Note: the PDK is modified. The flow below ran on IHP SG13G2 with a modified .lib file, in which the cells' delays, pin capacitances and power were randomly rescaled. The results are therefore not those of the original IHP SG13G2. The other PDK files (.lef, .gds, wire RC) are unchanged.

==> src/rtl/regfile_wb_arbiter.sv <==
// rtl/regfile_wb_arbiter.sv - register-file write-port arbiter with long-latency result buffer and busy scoreboard
// Optional feature: define LU_PASSTHRU_EN for zero-latency result pass-through when the write port is idle.
module regfile_wb_arbiter #(
    parameter int DATA_W     = 32,
    parameter int ADDR_W     = 5,
    parameter int STARVE_MAX = 4
) (
    input  logic              clk,
    input  logic              rst,
    input  logic              wb_we,
    input  logic [ADDR_W-1:0] wb_waddr,
    input  logic [DATA_W-1:0] wb_wdata,
    input  logic              lu_valid,
    input  logic [ADDR_W-1:0] lu_waddr,
    input  logic [DATA_W-1:0] lu_wdata,
    output logic              lu_ready,
    input  logic              iss_valid,
    input  logic [ADDR_W-1:0] iss_waddr,
    input  logic              id_re1,
    input  logic [ADDR_W-1:0] id_raddr1,
    input  logic              id_re2,
    input  logic [ADDR_W-1:0] id_raddr2,
    output logic              stall,
    output logic              rf_we,
    output logic [ADDR_W-1:0] rf_waddr,
    output logic [DATA_W-1:0] rf_wdata
);

    localparam int         NREG       = 1 << ADDR_W;
    localparam logic [3:0] STARVE_LIM = 4'(STARVE_MAX);

    typedef enum logic {EMPTY = 1'b0, FULL = 1'b1} state_t;

    state_t            state;
    state_t            state_nxt;
    logic [ADDR_W-1:0] buf_addr;
    logic [DATA_W-1:0] buf_data;
    logic [3:0]        starve_cnt;
    logic [NREG-1:0]   busy;
    logic [NREG-1:0]   busy_set;
    logic [NREG-1:0]   busy_clr;

    logic              accept;
    logic              drain;
    logic              pass;
    logic              clr_valid;
    logic [ADDR_W-1:0] clr_addr;
    logic              haz1;
    logic              haz2;
    logic              waw;

    assign lu_ready = (state == EMPTY) && !rst;
    assign drain    = (state == FULL) && !wb_we && !rst;

`ifdef LU_PASSTHRU_EN
    assign pass = (state == EMPTY) && !wb_we && lu_valid && !rst;
`else
    assign pass = 1'b0;
`endif

    // A passed-through result never occupies the buffer.
    assign accept    = lu_valid && lu_ready && !pass;
    assign clr_valid = drain || pass;
    assign clr_addr  = drain ? buf_addr : lu_waddr;

    always_ff @(posedge clk) begin
        if (rst) begin
            state <= EMPTY;
        end else begin
            state <= state_nxt;
        end
    end

    always_comb begin
        state_nxt = state;
        case (state)
            EMPTY:   if (accept) state_nxt = FULL;
            FULL:    if (drain)  state_nxt = EMPTY;
            default: state_nxt = EMPTY;
        endcase
    end

    always_comb begin
        rf_we    = 1'b0;
        rf_waddr = '0;
        rf_wdata = '0;
        if (wb_we) begin
            rf_we    = 1'b1;
            rf_waddr = wb_waddr;
            rf_wdata = wb_wdata;
        end else if (drain) begin
            rf_we    = (buf_addr != '0);
            rf_waddr = buf_addr;
            rf_wdata = buf_data;
        end else if (pass) begin
            rf_we    = (lu_waddr != '0);
            rf_waddr = lu_waddr;
            rf_wdata = lu_wdata;
        end
    end

    always_ff @(posedge clk) begin
        if (rst) begin
            buf_addr <= '0;
            buf_data <= '0;
        end else if (accept) begin
            buf_addr <= lu_waddr;
            buf_data <= lu_wdata;
        end
    end

    always_ff @(posedge clk) begin
        if (rst || drain) begin
            starve_cnt <= 4'd0;
        end else if ((state == FULL) && wb_we && (starve_cnt != STARVE_LIM)) begin
            starve_cnt <= starve_cnt + 4'd1;
        end
    end

    // A source being written this very cycle is no longer a hazard.
    assign haz1 = id_re1 && busy[id_raddr1] && !(clr_valid && (clr_addr == id_raddr1));
    assign haz2 = id_re2 && busy[id_raddr2] && !(clr_valid && (clr_addr == id_raddr2));
    assign waw  = iss_valid && busy[iss_waddr] && !(clr_valid && (clr_addr == iss_waddr));

    assign stall = !rst && (haz1 || haz2 || waw || (starve_cnt == STARVE_LIM));

    always_comb begin
        busy_set = '0;
        busy_clr = '0;
        if (iss_valid && !stall && (iss_waddr != '0)) begin
            busy_set[iss_waddr] = 1'b1;
        end
        if (clr_valid) begin
            busy_clr[clr_addr] = 1'b1;
        end
    end

    // Set is applied after clear so a same-cycle reissue keeps the bit.
    always_ff @(posedge clk) begin
        if (rst) begin
            busy <= '0;
        end else begin
            busy <= ((busy & ~busy_clr) | busy_set) & ~{{(NREG-1){1'b0}}, 1'b1};
        end
    end

endmodule
==> config.mk <==
export PLATFORM = ihp-sg13g2
export DESIGN_NAME = regfile_wb_arbiter
export DESIGN_NICKNAME = d
export VERILOG_FILES = /design/src/rtl/regfile_wb_arbiter.sv
export SDC_FILE = /design/constraint.sdc
export NUM_CORES = 1
export LEC_CHECK = 0
export BUFFER_PORTS_ARGS = -buffer_cell sg13g2_buf_1
export CORE_AREA = 24 24 155 158
export CTS_BUF_LIST = sg13g2_buf_16
export DETAILED_ROUTE_END_ITERATION = 10
export DIE_AREA = 0 0 179 182
export GPL_ROUTABILITY_DRIVEN = 1
export LIB_FILES = /design/modified/sg13g2_stdcell_typ_1p20V_25C.lib
export PLACE_DENSITY = 0.94
export SYNTH_ARGS = -nofsm -noshare
export SYNTH_HDL_FRONTEND = slang
export SYNTH_SLANG_ARGS = --single-unit
==> constraint.sdc <==
create_clock -name clk -period 2 [get_ports clk]
set_input_delay 0.4 -clock clk [delete_from_list [all_inputs] [get_ports clk]]
set_output_delay 0.4 -clock clk [all_outputs]
set_load 0.01 [all_outputs]
==> ihp-sg13g2_excerpts/config.mk <==
# From ihp-sg13g2/config.mk (excerpt)
# A value set with ?= is a default, which the design's own settings replace.
export DONT_USE_CELLS += \
sg13g2_lgcp_1 \
sg13g2_sighold \
sg13g2_slgcp_1 \
sg13g2_dfrbp_2
export IO_PLACER_V ?= Metal2
export IO_PLACER_H ?= Metal3
export MIN_ROUTING_LAYER    ?= Metal2
export MAX_ROUTING_LAYER    ?= Metal5
==> ihp-sg13g2_excerpts/tech.lef <==
# From ihp-sg13g2/lef/sg13g2_tech.lef (excerpt)
LAYER Metal2
  TYPE ROUTING ;
  DIRECTION VERTICAL ;
  PITCH 0.48 ;
  WIDTH 0.20 ;
END Metal2
LAYER Metal3
  TYPE ROUTING ;
  DIRECTION HORIZONTAL ;
  PITCH 0.42 ;
  WIDTH 0.20 ;
END Metal3
LAYER Metal4
  TYPE ROUTING ;
  DIRECTION VERTICAL ;
  PITCH 0.48 ;
  WIDTH 0.20 ;
END Metal4
LAYER Metal5
  TYPE ROUTING ;
  DIRECTION HORIZONTAL ;
  PITCH 0.42 ;
  WIDTH 0.20 ;
END Metal5
# From ihp-sg13g2/lef/sg13g2_stdcell.lef (excerpt)
SITE CoreSite
  CLASS CORE ;
  SIZE 0.48 BY 3.78 ;
END CoreSite
==> ihp-sg13g2_excerpts/setRC.tcl <==
# From ihp-sg13g2/setRC.tcl (excerpt)
# kohm/um and pF/um, for estimates until the routed wires are extracted.
set_layer_rc -layer Metal2 -resistance 2.53519E-03 -capacitance 1.69121E-04
set_layer_rc -layer Metal3 -resistance 1.54329E-03 -capacitance 1.82832E-04
set_layer_rc -layer Metal4 -resistance 6.31424E-04 -capacitance 1.66454E-04
set_layer_rc -layer Metal5 -resistance 6.84051E-04 -capacitance 8.57431E-05
set_wire_rc -signal -resistance 2.07259E-03 -capacitance 1.73072E-04
set_wire_rc -clock -resistance 2.48603E-03 -capacitance 1.44812E-04
==> ihp-sg13g2_excerpts/modified/cells.lib <==
/* modified .lib (not the original values) */
/* Excerpt of the modified library that the flow read. Cells: for some kinds of gate, the type with
   the most total area after synthesis (run 1). Some cells of the worst setup path after synthesis
   (run 1) are included. Some of that path's arcs have their delay table, with only the index points
   near the path's slews and loads. Where several tables fit an arc's edges, the slowest sets its
   delay; tables that set no delay on this path are left out. The other tables are samples, cut to
   their first index points. Everything else is left out. */
/* /design/modified/sg13g2_stdcell_typ_1p20V_25C.lib (modified) */
library (sg13g2_stdcell_typ_1p20V_25C) {
  delay_model : table_lookup;
  capacitive_load_unit (1,pf);
  leakage_power_unit : "1pW";
  time_unit : "1ns";
  voltage_unit : "1V";
  nom_voltage : 1.2;
  power_lut_template (POWER_7x7ds1) {
    variable_1 : input_transition_time;
    variable_2 : total_output_net_capacitance;
  }
  lu_table_template (TIMING_DELAY_7x7ds1) {
    variable_1 : input_net_transition;
    variable_2 : total_output_net_capacitance;
  }
  power_lut_template (passive_POWER_7x1ds1) {
    variable_1 : input_transition_time;
  }
  cell (sg13g2_a22oi_1) {
    area : 10.8486;
    cell_leakage_power : 62.4893;
    pin (Y) {
      direction : "output";
      function : "!((A1*A2)+(B1*B2))";
      max_capacitance : 0.3;
      timing () {
        related_pin : "B1";
        timing_sense : negative_unate;
        timing_type : combinational;
        when : "(A1 * !A2)";
        cell_fall (TIMING_DELAY_7x7ds1) {
          index_1 ("0.0186, 0.0966, 0.174");
          index_2 ("0.001, 0.0234");
          values ( \
            "0.0278955, 0.0940913", \
            "0.0462025, 0.12054", \
            "0.0573322, 0.142963" \
          );
        }
      }
    }
    pin (A1) {
      direction : "input";
      capacitance : 0.00242082;
    }
    pin (A2) {
      direction : "input";
      capacitance : 0.00241464;
    }
    pin (B1) {
      direction : "input";
      capacitance : 0.00236954;
    }
    pin (B2) {
      direction : "input";
      capacitance : 0.002352;
    }
  }
  cell (sg13g2_and2_1) {
    area : 9.072;
    cell_leakage_power : 77.0616;
    pin (X) {
      direction : "output";
      function : "(A*B)";
      max_capacitance : 0.3;
      timing () {
        related_pin : "A";
        timing_sense : positive_unate;
        timing_type : combinational;
        cell_rise (TIMING_DELAY_7x7ds1) {
          index_1 ("0.0186, 0.0966, 0.174");
          index_2 ("0.001, 0.0234, 0.039");
          values ( \
            "0.0609937, 0.124275, 0.164482", \
            "0.0906082, 0.154785, 0.194922", \
            "0.110042, 0.174979, 0.215324" \
          );
        }
      }
    }
    pin (A) {
      direction : "input";
      capacitance : 0.00205947;
    }
    pin (B) {
      direction : "input";
      capacitance : 0.00205426;
    }
  }
  cell (sg13g2_buf_1) {
    area : 7.2576;
    cell_leakage_power : 93.7694;
    pin (X) {
      direction : "output";
      function : "A";
      max_capacitance : 0.3;
    }
    pin (A) {
      direction : "input";
      capacitance : 0.00210495;
    }
  }
  cell (sg13g2_buf_2) {
    area : 9.072;
    pin (X) {
      direction : "output";
      function : "A";
      max_capacitance : 0.6;
      timing () {
        related_pin : "A";
        timing_sense : positive_unate;
        timing_type : combinational;
        cell_rise (TIMING_DELAY_7x7ds1) {
          index_1 ("0.0186, 0.0966");
          index_2 ("0.001, 0.0468");
          values ( \
            "0.0633572, 0.142608", \
            "0.105664, 0.186137" \
          );
        }
      }
    }
    pin (A) {
      direction : "input";
      capacitance : 0.00243591;
    }
  }
  cell (sg13g2_buf_4) {
    area : 14.5152;
    pin (X) {
      direction : "output";
      function : "A";
      max_capacitance : 1.2;
      timing () {
        related_pin : "A";
        timing_sense : positive_unate;
        timing_type : combinational;
        cell_rise (TIMING_DELAY_7x7ds1) {
          index_1 ("0.0186, 0.0966");
          index_2 ("0.001, 0.0936");
          values ( \
            "0.0800749, 0.165513", \
            "0.127195, 0.21397" \
          );
        }
        cell_fall (TIMING_DELAY_7x7ds1) {
          index_1 ("0.0186, 0.0966");
          index_2 ("0.001, 0.0936");
          values ( \
            "0.0705624, 0.14311", \
            "0.112825, 0.186512" \
          );
        }
      }
    }
    pin (A) {
      direction : "input";
      capacitance : 0.003443;
    }
  }
  cell (sg13g2_dfrbpq_1) {
    area : 48.9888;
    cell_leakage_power : 352.256;
    pin (Q) {
      direction : "output";
      function : "IQ";
      max_capacitance : 0.3;
      timing () {
        related_pin : "CLK";
        timing_sense : non_unate;
        timing_type : rising_edge;
        cell_rise (TIMING_DELAY_7x7ds1) {
          index_1 ("0.0186, 0.0966, 0.174");
          index_2 ("0.001, 0.0234, 0.039");
          values ( \
            "0.139118, 0.197185, 0.235736", \
            "0.172556, 0.231135, 0.269789", \
            "0.195401, 0.253873, 0.292517" \
          );
        }
      }
    }
    pin (CLK) {
      direction : "input";
      capacitance : 0.00265889;
      internal_power () {
        rise_power (passive_POWER_7x1ds1) {
          index_1 ("0.0186, 0.0966, 0.174");
          values ( \
            "0.0187796, 0.0181228, 0.0181677" \
          );
        }
      }
    }
    pin (D) {
      direction : "input";
      capacitance : 0.00136284;
    }
    pin (RESET_B) {
      direction : "input";
      capacitance : 0.00488319;
    }
    ff (IQ,IQN) {
      clear : "RESET_B'";
      clocked_on : "CLK";
      next_state : "D";
    }
  }
  cell (sg13g2_inv_1) {
    area : 5.4432;
    cell_leakage_power : 45.3623;
    pin (Y) {
      direction : "output";
      function : "!(A)";
      max_capacitance : 0.3;
      timing () {
        related_pin : "A";
        timing_sense : negative_unate;
        timing_type : combinational;
        cell_rise (TIMING_DELAY_7x7ds1) {
          index_1 ("0.0186, 0.0966, 0.174");
          index_2 ("0.001, 0.0234, 0.039");
          values ( \
            "0.0180969, 0.0747093, 0.112761", \
            "0.0350534, 0.112094, 0.151661", \
            "0.0435242, 0.141706, 0.185889" \
          );
        }
      }
    }
    pin (A) {
      direction : "input";
      capacitance : 0.00209324;
    }
  }
  cell (sg13g2_mux2_1) {
    area : 18.144;
    cell_leakage_power : 100.999;
    pin (X) {
      direction : "output";
      function : "(!S*A0)+(S*A1)";
      max_capacitance : 0.3;
      timing () {
        related_pin : "A0";
        timing_sense : positive_unate;
        timing_type : combinational;
        cell_rise (TIMING_DELAY_7x7ds1) {
          index_1 ("0.0186, 0.0966, 0.174");
          index_2 ("0.001, 0.0234, 0.039");
          values ( \
            "0.0637652, 0.120764, 0.156591", \
            "0.0924288, 0.149696, 0.185601", \
            "0.111934, 0.169922, 0.205943" \
          );
        }
      }
    }
    pin (A0) {
      direction : "input";
      capacitance : 0.0020298;
    }
    pin (A1) {
      direction : "input";
      capacitance : 0.00210577;
    }
    pin (S) {
      direction : "input";
      capacitance : 0.00368673;
    }
  }
  cell (sg13g2_nand2_1) {
    area : 7.2576;
    cell_leakage_power : 37.373;
    pin (Y) {
      direction : "output";
      function : "!(A*B)";
      max_capacitance : 0.3;
      internal_power () {
        related_pin : "B";
        rise_power (POWER_7x7ds1) {
          index_1 ("0.0186, 0.0966, 0.174");
          index_2 ("0.001, 0.0234");
          values ( \
            "0.00232096, 0.00249651", \
            "0.00213945, 0.00233454", \
            "0.00227787, 0.00226116" \
          );
        }
      }
    }
    pin (A) {
      direction : "input";
      capacitance : 0.00199129;
    }
    pin (B) {
      direction : "input";
      capacitance : 0.0020549;
    }
  }
  cell (sg13g2_nand2b_1) {
    area : 9.072;
    pin (Y) {
      direction : "output";
      function : "!(!A_N*B)";
      max_capacitance : 0.3;
      timing () {
        related_pin : "A_N";
        timing_sense : positive_unate;
        timing_type : combinational;
        cell_fall (TIMING_DELAY_7x7ds1) {
          index_1 ("0.0186, 0.0966");
          index_2 ("0.001, 0.0234, 0.039");
          values ( \
            "0.0695418, 0.176141, 0.247269", \
            "0.105292, 0.212551, 0.283849" \
          );
        }
      }
    }
    pin (A_N) {
      direction : "input";
      capacitance : 0.0015471;
    }
    pin (B) {
      direction : "input";
      capacitance : 0.00208751;
    }
  }
  cell (sg13g2_nor2_1) {
    area : 7.2576;
    pin (Y) {
      direction : "output";
      function : "!(A+B)";
      max_capacitance : 0.3;
      timing () {
        related_pin : "B";
        timing_sense : negative_unate;
        timing_type : combinational;
        cell_rise (TIMING_DELAY_7x7ds1) {
          index_1 ("0.0186, 0.0966, 0.174");
          index_2 ("0.001, 0.0234");
          values ( \
            "0.0404058, 0.191388", \
            "0.0664829, 0.231634", \
            "0.0805686, 0.269552" \
          );
        }
      }
    }
    pin (A) {
      direction : "input";
      capacitance : 0.00240214;
    }
    pin (B) {
      direction : "input";
      capacitance : 0.00230606;
    }
  }
  cell (sg13g2_nor2b_1) {
    area : 9.072;
    cell_leakage_power : 97.6935;
    pin (Y) {
      direction : "output";
      function : "!(A+!B_N)";
      max_capacitance : 0.3;
    }
    pin (A) {
      direction : "input";
      capacitance : 0.00230955;
    }
    pin (B_N) {
      direction : "input";
      capacitance : 0.00179008;
    }
  }
  cell (sg13g2_o21ai_1) {
    area : 9.072;
    cell_leakage_power : 89.9144;
    pin (Y) {
      direction : "output";
      function : "!((A1+A2)*B1)";
      max_capacitance : 0.3;
      timing () {
        related_pin : "A1";
        timing_sense : negative_unate;
        timing_type : combinational;
        cell_rise (TIMING_DELAY_7x7ds1) {
          index_1 ("0.0186, 0.0966");
          index_2 ("0.001, 0.0234");
          values ( \
            "0.0494627, 0.165484", \
            "0.0705577, 0.189464" \
          );
        }
      }
      internal_power () {
        related_pin : "B1";
        rise_power (POWER_7x7ds1) {
          index_1 ("0.0186, 0.0966");
          index_2 ("0.001, 0.0234, 0.039");
          values ( \
            "0.00303801, 0.00395928, 0.0039456", \
            "0.00276288, 0.00353588, 0.00360578" \
          );
        }
      }
    }
    pin (A1) {
      direction : "input";
      capacitance : 0.00289953;
    }
    pin (A2) {
      direction : "input";
      capacitance : 0.00287292;
    }
    pin (B1) {
      direction : "input";
      capacitance : 0.00276028;
    }
  }
  cell (sg13g2_or4_1) {
    area : 14.5152;
    cell_leakage_power : 103.01;
    pin (X) {
      direction : "output";
      function : "(A+B+C+D)";
      max_capacitance : 0.3;
      timing () {
        related_pin : "A";
        timing_sense : positive_unate;
        timing_type : combinational;
        cell_rise (TIMING_DELAY_7x7ds1) {
          index_1 ("0.0186, 0.0966, 0.174");
          index_2 ("0.001, 0.0234, 0.039");
          values ( \
            "0.074305, 0.15091, 0.199514", \
            "0.121693, 0.19813, 0.24675", \
            "0.154439, 0.232234, 0.280677" \
          );
        }
      }
    }
    pin (A) {
      direction : "input";
      capacitance : 0.00188913;
    }
    pin (B) {
      direction : "input";
      capacitance : 0.00182292;
    }
    pin (C) {
      direction : "input";
      capacitance : 0.001799;
    }
    pin (D) {
      direction : "input";
      capacitance : 0.00173907;
    }
  }
  cell (sg13g2_tiehi) {
    area : 7.2576;
    cell_leakage_power : 36.5816;
    pin (L_HI) {
      direction : "output";
      function : "1";
    }
  }
  cell (sg13g2_xnor2_1) {
    area : 14.5152;
    cell_leakage_power : 153.866;
    pin (Y) {
      direction : "output";
      function : "!(A^B)";
      max_capacitance : 0.3;
      timing () {
        related_pin : "A";
        timing_sense : non_unate;
        timing_type : combinational;
        cell_rise (TIMING_DELAY_7x7ds1) {
          index_1 ("0.0186, 0.0966, 0.174");
          index_2 ("0.001, 0.0234, 0.039");
          values ( \
            "0.0647314, 0.221834, 0.328853", \
            "0.097506, 0.260114, 0.367566", \
            "0.117866, 0.293177, 0.401557" \
          );
        }
      }
    }
    pin (A) {
      direction : "input";
      capacitance : 0.00528448;
    }
    pin (B) {
      direction : "input";
      capacitance : 0.00478301;
    }
  }
}
# results with the modified .lib
======== Word level (Yosys, flattened, before mapping) ========
Cells that the tools add are included.
storage, ports and cells
  flip-flop bits (word level) ............. 74
  bits in latches ......................... 0
  RAM bits ................................ 0
  ROM bits ................................ 0
  output and inout port bits .............. 40
  word-level logic and storage cells ...... 76
  memories kept ........................... 0
cells by class
  $add $sub $neg .......................... 1
  $mul .................................... 0
  divide/modulo/power cells ............... 0
  order comparisons ....................... 6
  equality and inequality tests ........... 5
  shift-type cells ........................ 0
  muxes and demuxes ....................... 22
  bitwise operators ....................... 4
  reductions and logical operators ........ 32
operator list
  kind                 number
  $mux 32              4
  $and 32x32->32       1
  $not 32->32          1
  $or 32x32->32        1
  $lt 5x6->1 const B   4
  $logic_and 1x1->1    20
  $bmux 1 s5           3
  $eq 5x5->1           3
  $mux 5               3
  $demux 1 s5          2
  $ge 5x1->1 const B   2
  $reduce_bool 5->1    2
  $mux 1               9
  $logic_not 1->1      6
  $add 4x1->4 const B  1
  $eq 4x3->1 const B   1
  $logic_or 1x1->1     4
  $ne 4x3->1 const B   1
  $pmux 1 s2           1
  $not 1->1            1

======== Depth between registers and ports, before layout ========
Gate-level depths: netlist (run 1).
  depth in word-level cells ............... 17
  depth in mapped cells ................... 11
  depth with buffers taken out ............ 7

======== Worst setup path after synthesis (run 1) ========
OpenSTA, ideal clock, no wires.
  path type ............................... input to output
  from .................................... in rst
  to ...................................... out rf_waddr[0]
  arrival ................................. 1.280 ns
  slack ................................... 0.320 ns
  stages on the path ...................... 10
  path buffers ............................ 6
  cells stage by stage .................... buf_8 > nand2b_1 > buf_4 > nor2_1 > buf_2 > buf_4 > buf_4 > buf_2 > a22oi_1 > inv_1
on the way
  word-level cells in the longest chain between the ends .. 4
RTL lines
  item                RTL line  source
  start: declaration  9         input logic rst,
  $logic_not 1->1     53        assign drain = (state == FULL) && !wb_we && !rst;
  $logic_and 1x1->1   53
  $mux 5              91        end else if (drain) begin
  $mux 5              87        if (wb_we) begin
  end: declaration    25        output logic [ADDR_W-1:0] rf_waddr,
No other way between the ends.

======== Final worst setup path (run 1) ========
  from .................................... in id_raddr1[2]
  to ...................................... out stall
on the way
  word-level cells in the longest chain between the ends .. 8
RTL lines
  item                                                               RTL line  source
  start: declaration                                                 20        input logic [ADDR_W-1:0] id_raddr1,
  $bmux 1 s5 or $eq 5x5->1 (tied branches)                           121       assign haz1 = id_re1 && busy[id_raddr1] && !(clr_valid && (clr_addr == id_raddr1));
  $mux 1 (not written as such) or $logic_and 1x1->1 (tied branches)  121
  $logic_and 1x1->1 or $logic_not 1->1 (tied branches)               121
  $logic_and 1x1->1 (*)                                              121
  $logic_or 1x1->1 (*) (3 in a row)                                  125       assign stall = !rst && (haz1 || haz2 || waw || (starve_cnt == STARVE_LIM));
  $logic_and 1x1->1 (*)                                              125
  end: declaration                                                   23        output logic stall,
Every way passes the cells marked *; elsewhere a longest branch is shown, timed or not. The select of a mux whose other input is x is not followed.

======== The excerpt's cells in the synthesized netlist (run 1) ========
cells by type
  cell type                      number  area of all instances (µm²)
  dfrbpq_1                       73      3576.2
  o21ai_1                        107     970.7
  nand2_1                        80      580.6
  mux2_1                         27      489.9
  nand2b_1                       51      462.7
  a22oi_1                        40      433.9
  nor2b_1                        36      326.6
  inv_1                          46      250.4
  buf_1                          31      225.0
  xnor2_1                        11      159.7
  nor2_1                         19      137.9
  buf_2                          14      127.0
  buf_4                          8       116.1
  and2_1                         6       54.4
  or4_1                          2       29.0
  tiehi                          1       7.3
  types not in the excerpt (19)  91      1466.0
  all cells                      643     9413.4

======== Cell delays on the worst setup path before layout (run 1) ========
OpenSTA, ideal clock, no wires.
launch
  path type ............................... input to output
  input arrival ........................... 0.4000 ns
arc by arc
  cell type  pins      edge in and out  input slew (ns)  load (pF)  cell delay (ns)  arrival at the output (ns)
  buf_8      A to X    fall to fall     0.0000           0.0198     0.0687           0.4687
  nand2b_1   A_N to Y  fall to fall     0.0253           0.0033     0.0836           0.5522
  buf_4      A to X    fall to fall     0.0413           0.0182     0.0964           0.6486
  nor2_1     B to Y    fall to rise     0.0334           0.0025     0.0555           0.7041
  buf_2      A to X    rise to rise     0.0547           0.0191     0.1145           0.8186
  buf_4      A to X    rise to rise     0.0580           0.0258     0.1269           0.9456
  buf_4      A to X    rise to rise     0.0498           0.0246     0.1208           1.0663
  buf_2      A to X    rise to rise     0.0481           0.0248     0.1207           1.1871
  a22oi_1    B1 to Y   rise to fall     0.0700           0.0021     0.0433           1.2304
  inv_1      A to Y    fall to rise     0.0464           0.0100     0.0498           1.2802
end of the path
  arrival ................................. 1.2802 ns
  data required time ...................... 1.6000 ns
  slack ................................... 0.3198 ns

# results with the modified .lib
==> impl_metrics.toml, run 1 <==
[floorplan]
die_x_um = 179
die_h_um = 182
taps = 0
core_region_area_um2 = 16800
num_rows = 34
initial_core_util_pct = 56.1
io_pins = 136
dieArea_um2 = 32600

[place]
dp_hpwl_um = 18700
gp_congestion = 0.576
dp.cells = 868
port_buffers = 135

[grt]
grt_max_degree = 17
grt_pass1_wl_um = 36300
antenna_found_initial = 0
grt_pass1_vias = 5224
track_usage_pct = 9.83
overflow = 0

[sta]
period_needed_ns = 1.91
finalCritPeriodShare_pct = 95.6
fmax_ghz = 0.523
rsz0062_at_grt = "false"
drv_fanout = 1
worst_slew_pin_slew_ns = 0.466
hold_viol_final = 0
skew_ns = 0.00580
setup_violations = 0
fin_setup_tns_ns = 0
slew_headroom_pct = 81.4
drv_slew = 0

[setup_path]
required_ns = 1.60
critPathMaxFanout = 6
cp-startpoint = "id_raddr1[2]"
critPathLaunchType = "input pin"
path_cells = "buf_1, buf_4, mux4_1, mux4_1, or2_1, a22oi_1, a21oi_1, buf_1"
cp-end-kind = "output port"
critical_path_class = "input pin to output port"
slowest_stage = "buf_4"
r2r-start = "state"
max_stage_delay_ns = 0.20
cp.arrival_ns = 1.51

[clocking]
cts_made_buffers = 17
cts_max_level = 4
clkTransAtPathRegs_ns = 0.03
cts_buffer_depth = 2
clock-sinks = 73
cts_root_buf = "buf_16"
clkLatencyLatePin_ns = 0.24
cts_tree = "done"
cts_setup_buffers = 0

[synthesis]
synth_area_um2 = 9410
ys_types = 35
syn_area_per_cell_um2 = 14.6
ys_seq_elements = 73
synth_cells = 643
ys_seq_area_share_pct = 38.0
yosysWarningCount = 1
synthFlopType = "dfrbpq_1"

[route]
wl_metal3_um = 10100
ant_nets = 0
wire_per_inst_um = 26.7
drt-total-wl_um = 23800
num_vias = 5306
drt-initial-drc-count = 454
firstDrtPassIters = 5
wl_metal2_um = 11900
drc = 0
wl_metal4_um = 1810
viasPerCell = 5.95

[run_status]
violations = "fanout limit"
status = "finished, violations left"

[cells_and_area]
filler_cell_count = 753
fin_cells = 892
fin_nets = 983
final_common_cell = "buf_1"
most-common-layout-cells = "buf_1, o21ai_1, nand2_1, dfrbpq_1, tiehi"
layout-drive-gt1-share_pct = 3.92
multiInputGateArea_um2 = 4870
area.growth.synth_to_final_pct = 23.8
regArea_um2 = 3580
antenna_cells = 0

[power]
switching_power_mw = 0.726
p_per_area_nw_per_um2 = 529
switching_share_pct = 11.8
ir_drop_uv = 9730
p_clk_share_pct = 35.3
p_leak_nw = 263
internal_power_mw = 5.44
seqPwrFrac_pct = 57.1
p_comb_share_pct = 7.7

[min_path]
worst_hold_startpoint = "buf_data[18]"
hp-class = "register to register"

[flow_run]
maxCapViolCount = 0
logic make-up (layout without fill, tap and decap cells):
logic type             Yosys count  count (layout)  share of synthesized area (%)
AND/OR/NAND/NOR                248             248                           23.2
AO/OA/AOI/OAI                  161             161                           16.6
buffers and inverters          106             283                           10.3
flip-flops                      73              73                           38.0
multiplexers                    37              37                           9.25
XOR/XNOR                        17              17                           2.62
other                            1              73                         0.0771
worst max-delay path, delay by kind of cell:
kind / cells / cell delay [ns]
buf+inv: 3 / 0.48
compound gates: 2 / 0.16
simple gates: 1 / 0.12
mux: 2 / 0.36
cell usage after synthesis (6+ instances only):
cell type | n | area, um^2
o21ai_1 | 107 | 971
nand2_1 | 80 | 581
dfrbpq_1 | 73 | 3580
nand2b_1 | 51 | 463
inv_1 | 46 | 250
a22oi_1 | 40 | 434
nor2b_1 | 36 | 327
buf_1 | 31 | 225
mux2_1 | 27 | 490
nor2_1 | 19 | 138
buf_2 | 14 | 127
nor3_1 | 12 | 109
xnor2_1 | 11 | 160
mux4_1 | 10 | 381
nand3_1 | 10 | 90.7
a21oi_1 | 8 | 72.6
buf_4 | 8 | 116
nor4_1 | 8 | 87.1
and2_1 | 6 | 54.4
nand3b_1 | 6 | 76.2
nand4_1 | 6 | 65.3
xor2_1 | 6 | 87.1
per-layer routing:
metal   vias to the layer above  global-route usage [%]  part of all wire (%)
Metal5                        -                       0                  0.15
Metal1                     2678                       -                     -
Metal3                      274                    14.7                    42
Metal4                        5                   0.749                   7.6
Metal2                     2349                    25.0                    50
registers in the layout, indices dropped and copies added (netlist names):
register	cells
buf_data	32
state	1
buf_addr	5
busy	31
starve_cnt	4
through the flow:
| step | worst slack (ns) | hold WS [ns] | power [mW] | util (%) | area [um^2] |
|---|---|---|---|---|---|
| after floorplan | 0.320 | 0.239 | 3.90 | - | 9940 |
| after global placement | 0.0967 | 0.252 | 4.00 | 64.5 | 10800 |
| after detailed placement | 0.0501 | 0.251 | 4.01 | 64.5 | 10800 |
| after CTS | 0.0229 | 0.260 | 6.18 | 69.4 | 11600 |
| after global routing | 0.00177 | 0.268 | 6.29 | 69.5 | 11700 |
| final | 0.0888 | 0.259 | 6.17 | 69.5 | 11700 |
cell type report:
type	count	area share, %
multi-input combinational	463	41.8
sequential	73	30.7
timing repair buffer	213	13.9
clock buffer	17	6.61
tie	73	4.54
inverter	46	2.15
clock inverter	7	0.327
power by group through the flow:
| stage | registers [mW] | logic, mW | clock network, mW |
|---|---|---|---|
| 2_1_floorplan | 3.53 | 0.370 | 0 |
| 3_3_place_gp | 3.55 | 0.448 | 0 |
| 3_5_place_dp | 3.55 | 0.458 | 0 |
| 4_1_cts | 3.52 | 0.464 | 2.20 |
| 5_1_grt | 3.52 | 0.514 | 2.25 |
| 6_report | 3.52 | 0.474 | 2.18 |
final timing paths:
check / to / slack, ns / cells past startpoint
worst min register to register: buf_data[18] / 0.26 / 2
worst min-delay path: buf_data[18] / 0.26 / 2
worst max-delay path: stall / 0.09 / 8
worst max register to register: busy[5] / 0.51 / 9
timing repair:
item	CTS	global route
hold buffers	0	0
resized for setup	0	6
setup endpoints to repair	0	1
Note: power is estimated with default switching activity, not from simulation.
==> run 2: changes to the inputs <==
--- a/config.mk
+++ b/config.mk
@@ -5,6 +5,7 @@
 export SDC_FILE = /design/constraint.sdc
 export NUM_CORES = 1
 export LEC_CHECK = 0
+export ABC_CLOCK_PERIOD_IN_PS = 2000
 export BUFFER_PORTS_ARGS = -buffer_cell sg13g2_buf_1
 export CORE_AREA = 24 24 155 158
 export CTS_BUF_LIST = sg13g2_buf_16
@@ -12,7 +13,9 @@
 export DIE_AREA = 0 0 179 182
 export GPL_ROUTABILITY_DRIVEN = 1
 export LIB_FILES = /design/modified/sg13g2_stdcell_typ_1p20V_25C.lib
+export MAX_ROUTING_LAYER = Metal4
 export PLACE_DENSITY = 0.94
+export SLEW_MARGIN = 10
 export SYNTH_ARGS = -nofsm -noshare
 export SYNTH_HDL_FRONTEND = slang
 export SYNTH_SLANG_ARGS = --single-unit
# results with the modified .lib
==> run 2 against run 1 <==
  * The flow still finishes with violations (fanout limit)
  * Sequential share of layout area is the same
  * Highest routed layer is now Metal4
  * Core utilization is the same
  * Die area is the same
  * Worst setup slack lost 0.0023 ns
  * Clock skew grew 0.0048 ns
  * Non-clock buffer count is the same
  * Clock power is essentially flat
  * Count of clock-buffer cells in the layout is the same
  * Largest power group unchanged
  * Maximum frequency shrank 0.12%
==> impl_metrics.toml, run 2 (same netlist as run 1, synthesis figures left out) <==
[run_status]
status = "finished, violations left"
violations = "fanout limit"

[grt]
overflow = 0
grt_pass1_wl_um = 36400
antenna_found_initial = 0
grt_max_degree = 17
grt_pass1_vias = 5259
track_usage_pct = 13.6

[cells_and_area]
top_register = "buf_data"
largest_reg_flops = 32
stdcell_area_um2 = 11700
multiInputGateArea_um2 = 4870
final_common_cell = "buf_1"
reg_top3 = "buf_data (32), busy (31), buf_addr (5)"
fin_nets = 983
filler_cell_count = 753
area.growth.synth_to_final_pct = 23.8
most-common-layout-cells = "buf_1, o21ai_1, nand2_1, dfrbpq_1, tiehi"
regArea_um2 = 3580
layout-drive-gt1-share_pct = 3.92
antenna_cells = 0

[power]
p_clk_share_pct = 35.3
switching_power_mw = 0.730
seqPwrFrac_pct = 57.0
switching_share_pct = 11.8
ir_drop_uv = 9720
p_comb_share_pct = 7.7
p_per_area_nw_per_um2 = 530
p_leak_nw = 263
internal_power_mw = 5.44

[floorplan]
taps = 0
io_pins = 136
die_h_um = 182
core_region_area_um2 = 16800
num_rows = 34
initial_core_util_pct = 56.1
die_x_um = 179
dieArea_um2 = 32600

[clocking]
clkTransAtPathRegs_ns = 0.03
clock-sinks = 73
cts_made_buffers = 17
cts_setup_buffers = 0
cts_root_buf = "buf_16"
cts_max_level = 4
clkLatencyLatePin_ns = 0.24
cts_tree = "done"
cts_buffer_depth = 2

[flow_run]
maxCapViolCount = 0

[place]
post-place-ws_ns = 0.0501
port_buffers = 135
gp_congestion = 0.719
dpl_cell_area_um2 = 10800
dp_hpwl_um = 18700

[route]
drt-initial-drc-count = 462
ant_nets = 0
firstDrtPassIters = 5
drc = 0
viasPerCell = 6.01
wire_per_inst_um = 26.7
drt-total-wl_um = 23800
num_vias = 5364

[setup_path]
slowest_stage = "buf_4"
critPathLaunchType = "input pin"
crit_family = "buffers and inverters"
cp-startpoint = "id_raddr1[2]"
critPathMaxFanout = 6
critical_path_class = "input pin to output port"
path_cells = "buf_1, buf_4, mux4_1, mux4_1, or2_1, a22oi_1, a21oi_1, buf_1"
critPathBufInv = 3
cp.arrival_ns = 1.51
required_ns = 1.60
r2r-start = "state"
max_stage_delay_ns = 0.20
cp-end-kind = "output port"

[sta]
fmax_ghz = 0.523
worst_slew_pin_slew_ns = 0.446
worst_hold_slack_ns = 0.259
layout_setup_ws_ns = 0.0865
period_needed_ns = 1.91
fin_setup_tns_ns = 0
drv_fanout = 1
rsz0062_at_grt = "false"
slew_headroom_pct = 82.2
finalCritPeriodShare_pct = 95.7
setup_violations = 0
skew_ns = 0.0106
drv_slew = 0
hold_viol_final = 0

[min_path]
hp-class = "register to register"
worst_hold_startpoint = "buf_data[18]"
==> run 2: cell counts in the layout (fill, tap and decap cells not counted) <==
No cell type changed its count.
==> run 2: stage by stage <==
stage	power [mW]	cells	util [%]
2_1_floorplan	3.90	715	-
3_3_place_gp	4.00	868	64.5
3_5_place_dp	4.01	868	64.5
4_1_cts	6.18	892	69.4
5_1_grt	6.29	892	69.5
6_report	6.17	892	69.5
==> run 2: layout make-up <==
type,count,share of cell area [%]
clock inverter,7,0.327
inverter,46,2.15
multi-input combinational,463,41.8
timing repair buffer,213,13.9
tie,73,4.54
sequential,73,30.7
clock buffer,17,6.61
==> run 2: power groups by stage <==
stage                     Combinational, mW  Clock [mW]  Sequential, mW
final                                 0.474        2.18            3.52
after global placement                0.448           0            3.55
after floorplan                       0.370           0            3.53
after CTS                             0.464        2.20            3.52
after global routing                  0.514        2.25            3.52
after detailed placement              0.458           0            3.55
==> run 2: path summary, 6_finish.rpt <==
check             cells after the start  slack [ns]      endpoint
setup / recovery                      8        0.09         stall
hold / removal                        2        0.26  buf_data[18]
setup reg to reg                      9        0.51       busy[5]
hold reg to reg                       2        0.26  buf_data[18]
==> run 2: worst register-to-register path: stages, from the launching register on <==
cell	delay [ns]
dfrbpq_1	0.20
nand2b_2	0.15
nor2_1	0.17
buf_8	0.15
buf_8	0.09
buf_1	0.15
nand3b_1	0.12
buf_2	0.18
o21ai_1	0.11
o21ai_1	0.06
==> run 2: metal layers <==
layer	global-route usage (%)	up-vias	wire length, um
Metal1	-	2674	-
Metal2	24.9	2374	11700
Metal3	14.7	316	10000
Metal4	0.803	0	2060
Metal5	-	-	0
==> run 2: timing repair <==
action,in CTS,in global routing
endpoints found under the setup margin,0,1
resized for setup,0,6
hold buffers,0,0
==> run 3: changes to the inputs <==
--- a/config.mk
+++ b/config.mk
@@ -5,12 +5,13 @@
 export SDC_FILE = /design/constraint.sdc
 export NUM_CORES = 1
 export LEC_CHECK = 0
+export ABC_AREA = 1
 export ABC_CLOCK_PERIOD_IN_PS = 2000
 export BUFFER_PORTS_ARGS = -buffer_cell sg13g2_buf_1
-export CORE_AREA = 24 24 155 158
+export CORE_AREA = 24 24 153 156
 export CTS_BUF_LIST = sg13g2_buf_16
 export DETAILED_ROUTE_END_ITERATION = 10
-export DIE_AREA = 0 0 179 182
+export DIE_AREA = 0 0 177 180
 export GPL_ROUTABILITY_DRIVEN = 1
 export LIB_FILES = /design/modified/sg13g2_stdcell_typ_1p20V_25C.lib
 export MAX_ROUTING_LAYER = Metal4
# results with the modified .lib
==> run 3 against run 2 <==
  * The run ends with fanout limit, setup timing unresolved
  * Synthesized area shrank 2.9%
  * Via count grew 12%
  * Sequential share of layout area grew 0.15 points
  * Non-clock buffer count grew 15
  * Worst setup slack lost 0.10 ns
  * Cell count grew 11%
  * Hold slack lost 0.015 ns
  * Critical endpoint unchanged
==> impl_metrics.toml, run 3 <==
[run_status]
status = "finished, violations left"
violations = "fanout limit, setup timing"

[flow_run]
maxCapViolCount = 0

[clocking]
cts_made_buffers = 17
clkTransAtPathRegs_ns = 0.03
clkLatencyLatePin_ns = 0.24
cts_tree = "done"
holdBufCountCts = 0
cts_buffer_depth = 2
clock-sinks = 73
cts_max_level = 4
cts_root_buf = "buf_16"

[setup_path]
slowest_stage = "nand3_1"
critPathLaunchType = "input pin"
max_stage_delay_ns = 0.15
path_cells = "buf_2, nor2_2, nand2_2, buf_1, nor2_2, inv_1, a21oi_1, inv_1, a22oi_1, nand2_2, a21oi_1, nand3_1, and2_1, buf_2"
cp.arrival_ns = 1.61
required_ns = 1.60
critPathMaxFanout = 5
cp-end-kind = "output port"
critical_path_class = "input pin to output port"

[sta]
hold_viol_final = 0
slew_headroom_pct = 84.6
setup_violations = 1
period_needed_ns = 2.01
fin_setup_tns_ns = -0.0147
drv_slew = 0
worst_slew_pin_slew_ns = 0.385
worst_hold_slack_ns = 0.243
finalCritPeriodShare_pct = 101
drv_fanout = 1
fmax_ghz = 0.496
layout_setup_ws_ns = -0.0147
skew_ns = 0.00673

[floorplan]
die_x_um = 177
io_pins = 136
initial_core_util_pct = 55.3
dieArea_um2 = 31900
taps = 0
core_region_area_um2 = 16500
die_h_um = 180
num_rows = 34

[power]
ir_drop_uv = 7010
power_mw = 6.17
p_leak_nw = 255
p_per_area_nw_per_um2 = 532

[grt]
grt_pass1_vias = 5809
top_usage_layer = "Metal2"
grt_use_metal3_pct = 16.7
overflow = 0
track_usage_pct = 14.8
use_metal4_pct = 0.816
grt_pass1_wl_um = 39000
grtUsagemetal2_pct = 26.3
antenna_found_initial = 0
grt_max_degree = 17

[cells_and_area]
reg_top3 = "buf_data (32), busy (31), buf_addr (5)"
layout-drive-gt1-share_pct = 6.68
antenna_cells = 0
area.growth.synth_to_final_pct = 26.9
fin_nets = 1079
top_register = "buf_data"
most-common-layout-cells = "buf_1, o21ai_1, a21oi_1, inv_1, nand2_1"
largest_reg_flops = 32
final_common_cell = "buf_1"
fin_cells = 988

[route]
drt-initial-drc-count = 638
wl_metal3_um = 11300
num_vias = 6032
ant_nets = 0
firstDrtPassIters = 4
drt-total-wl_um = 26000
drc = 0
wire_per_inst_um = 26.3
wl_metal2_um = 12000
wl_metal4_um = 2640
viasPerCell = 6.11

[synthesis]
synth_area_um2 = 9140
ys_top_cells_by_count = "o21ai_1, a21oi_1, inv_1"
synth_cells = 722
yosysWarningCount = 1
synth_top_area_cell = "dfrbpq_1"
synthFlopType = "dfrbpq_1"
ys_seq_elements = 73
yosysTopAreaCellShare_pct = 39.1
ys_types = 27
ys_seq_area_share_pct = 39.1
syn_area_per_cell_um2 = 12.7
synth_most_common_cell = "o21ai_1"
yosys-top-cells-area = "dfrbpq_1, o21ai_1, a21oi_1, inv_1, nand2_1"

[min_path]
hp-class = "register to register"

[place]
dp.cells = 951
dp_hpwl_um = 19800
port_buffers = 135
post-place-ws_ns = -0.00628
gp_congestion = 0.761
## run 3: cells by family after synthesis
kind of cell           after synthesis  share of synthesized area, %
XOR/XNOR                             2                         0.318
AO/OA/AOI/OAI                      305                          31.2
AND/OR/NAND/NOR                    172                          15.7
other                                1                        0.0794
flip-flops                          73                          39.1
buffers and inverters              169                          13.6
## run 3: worst paths after layout
kind	slack, ns	from	cells past startpoint	to
worst max-delay path	-0.01	wb_we	14	stall
worst min-delay path	0.24	buf_data[8]	2	buf_data[8]
worst max register to register	0.25	state	15	busy[13]
worst min register to register	0.24	buf_data[8]	2	buf_data[8]
## run 3: what timing repair did
item,in CTS,in global routing
gates resized for setup,0,16
endpoints found under the setup margin,1,9
pin swaps,3,7
hold endpoints to repair,0,0
setup buffers,3,10
## run 3: through the flow
step | cell area [um^2] | util [%]
after floorplan | 9660 | -
after global placement | 10600 | 64.4
after detailed placement | 10600 | 64.4
after CTS | 11500 | 69.4
after global routing | 11600 | 70.2
final | 11600 | 70.2
## run 3: area by class of cell
class	instances	area, um^2
clock buffer	17	771
timing repair buffer	228	1740
multi-input combinational	479	4320
inverter	111	624
fill	765	4930
sequential	73	3580
tie	73	530
clock inverter	7	38.1
## run 3: worst max-delay path, delay by kind of cell
family | cells | cell delay (ns)
buf+inv | 5 | 0.41
compound gates | 3 | 0.16
simple gates | 6 | 0.65
## run 3: metal layers
metal	up-vias	part of all wire (%)
Metal1	2929	-
Metal2	2679	46
Metal3	424	44
Metal4	0	10
Metal5	-	0
## run 3: where the power goes
| part | internal [mW] | switching, mW |
|---|---|---|
| clock network | 1.69 | 0.493 |
| registers | 3.49 | 0.0178 |
| logic | 0.213 | 0.269 |
| total | 5.39 | 0.780 |
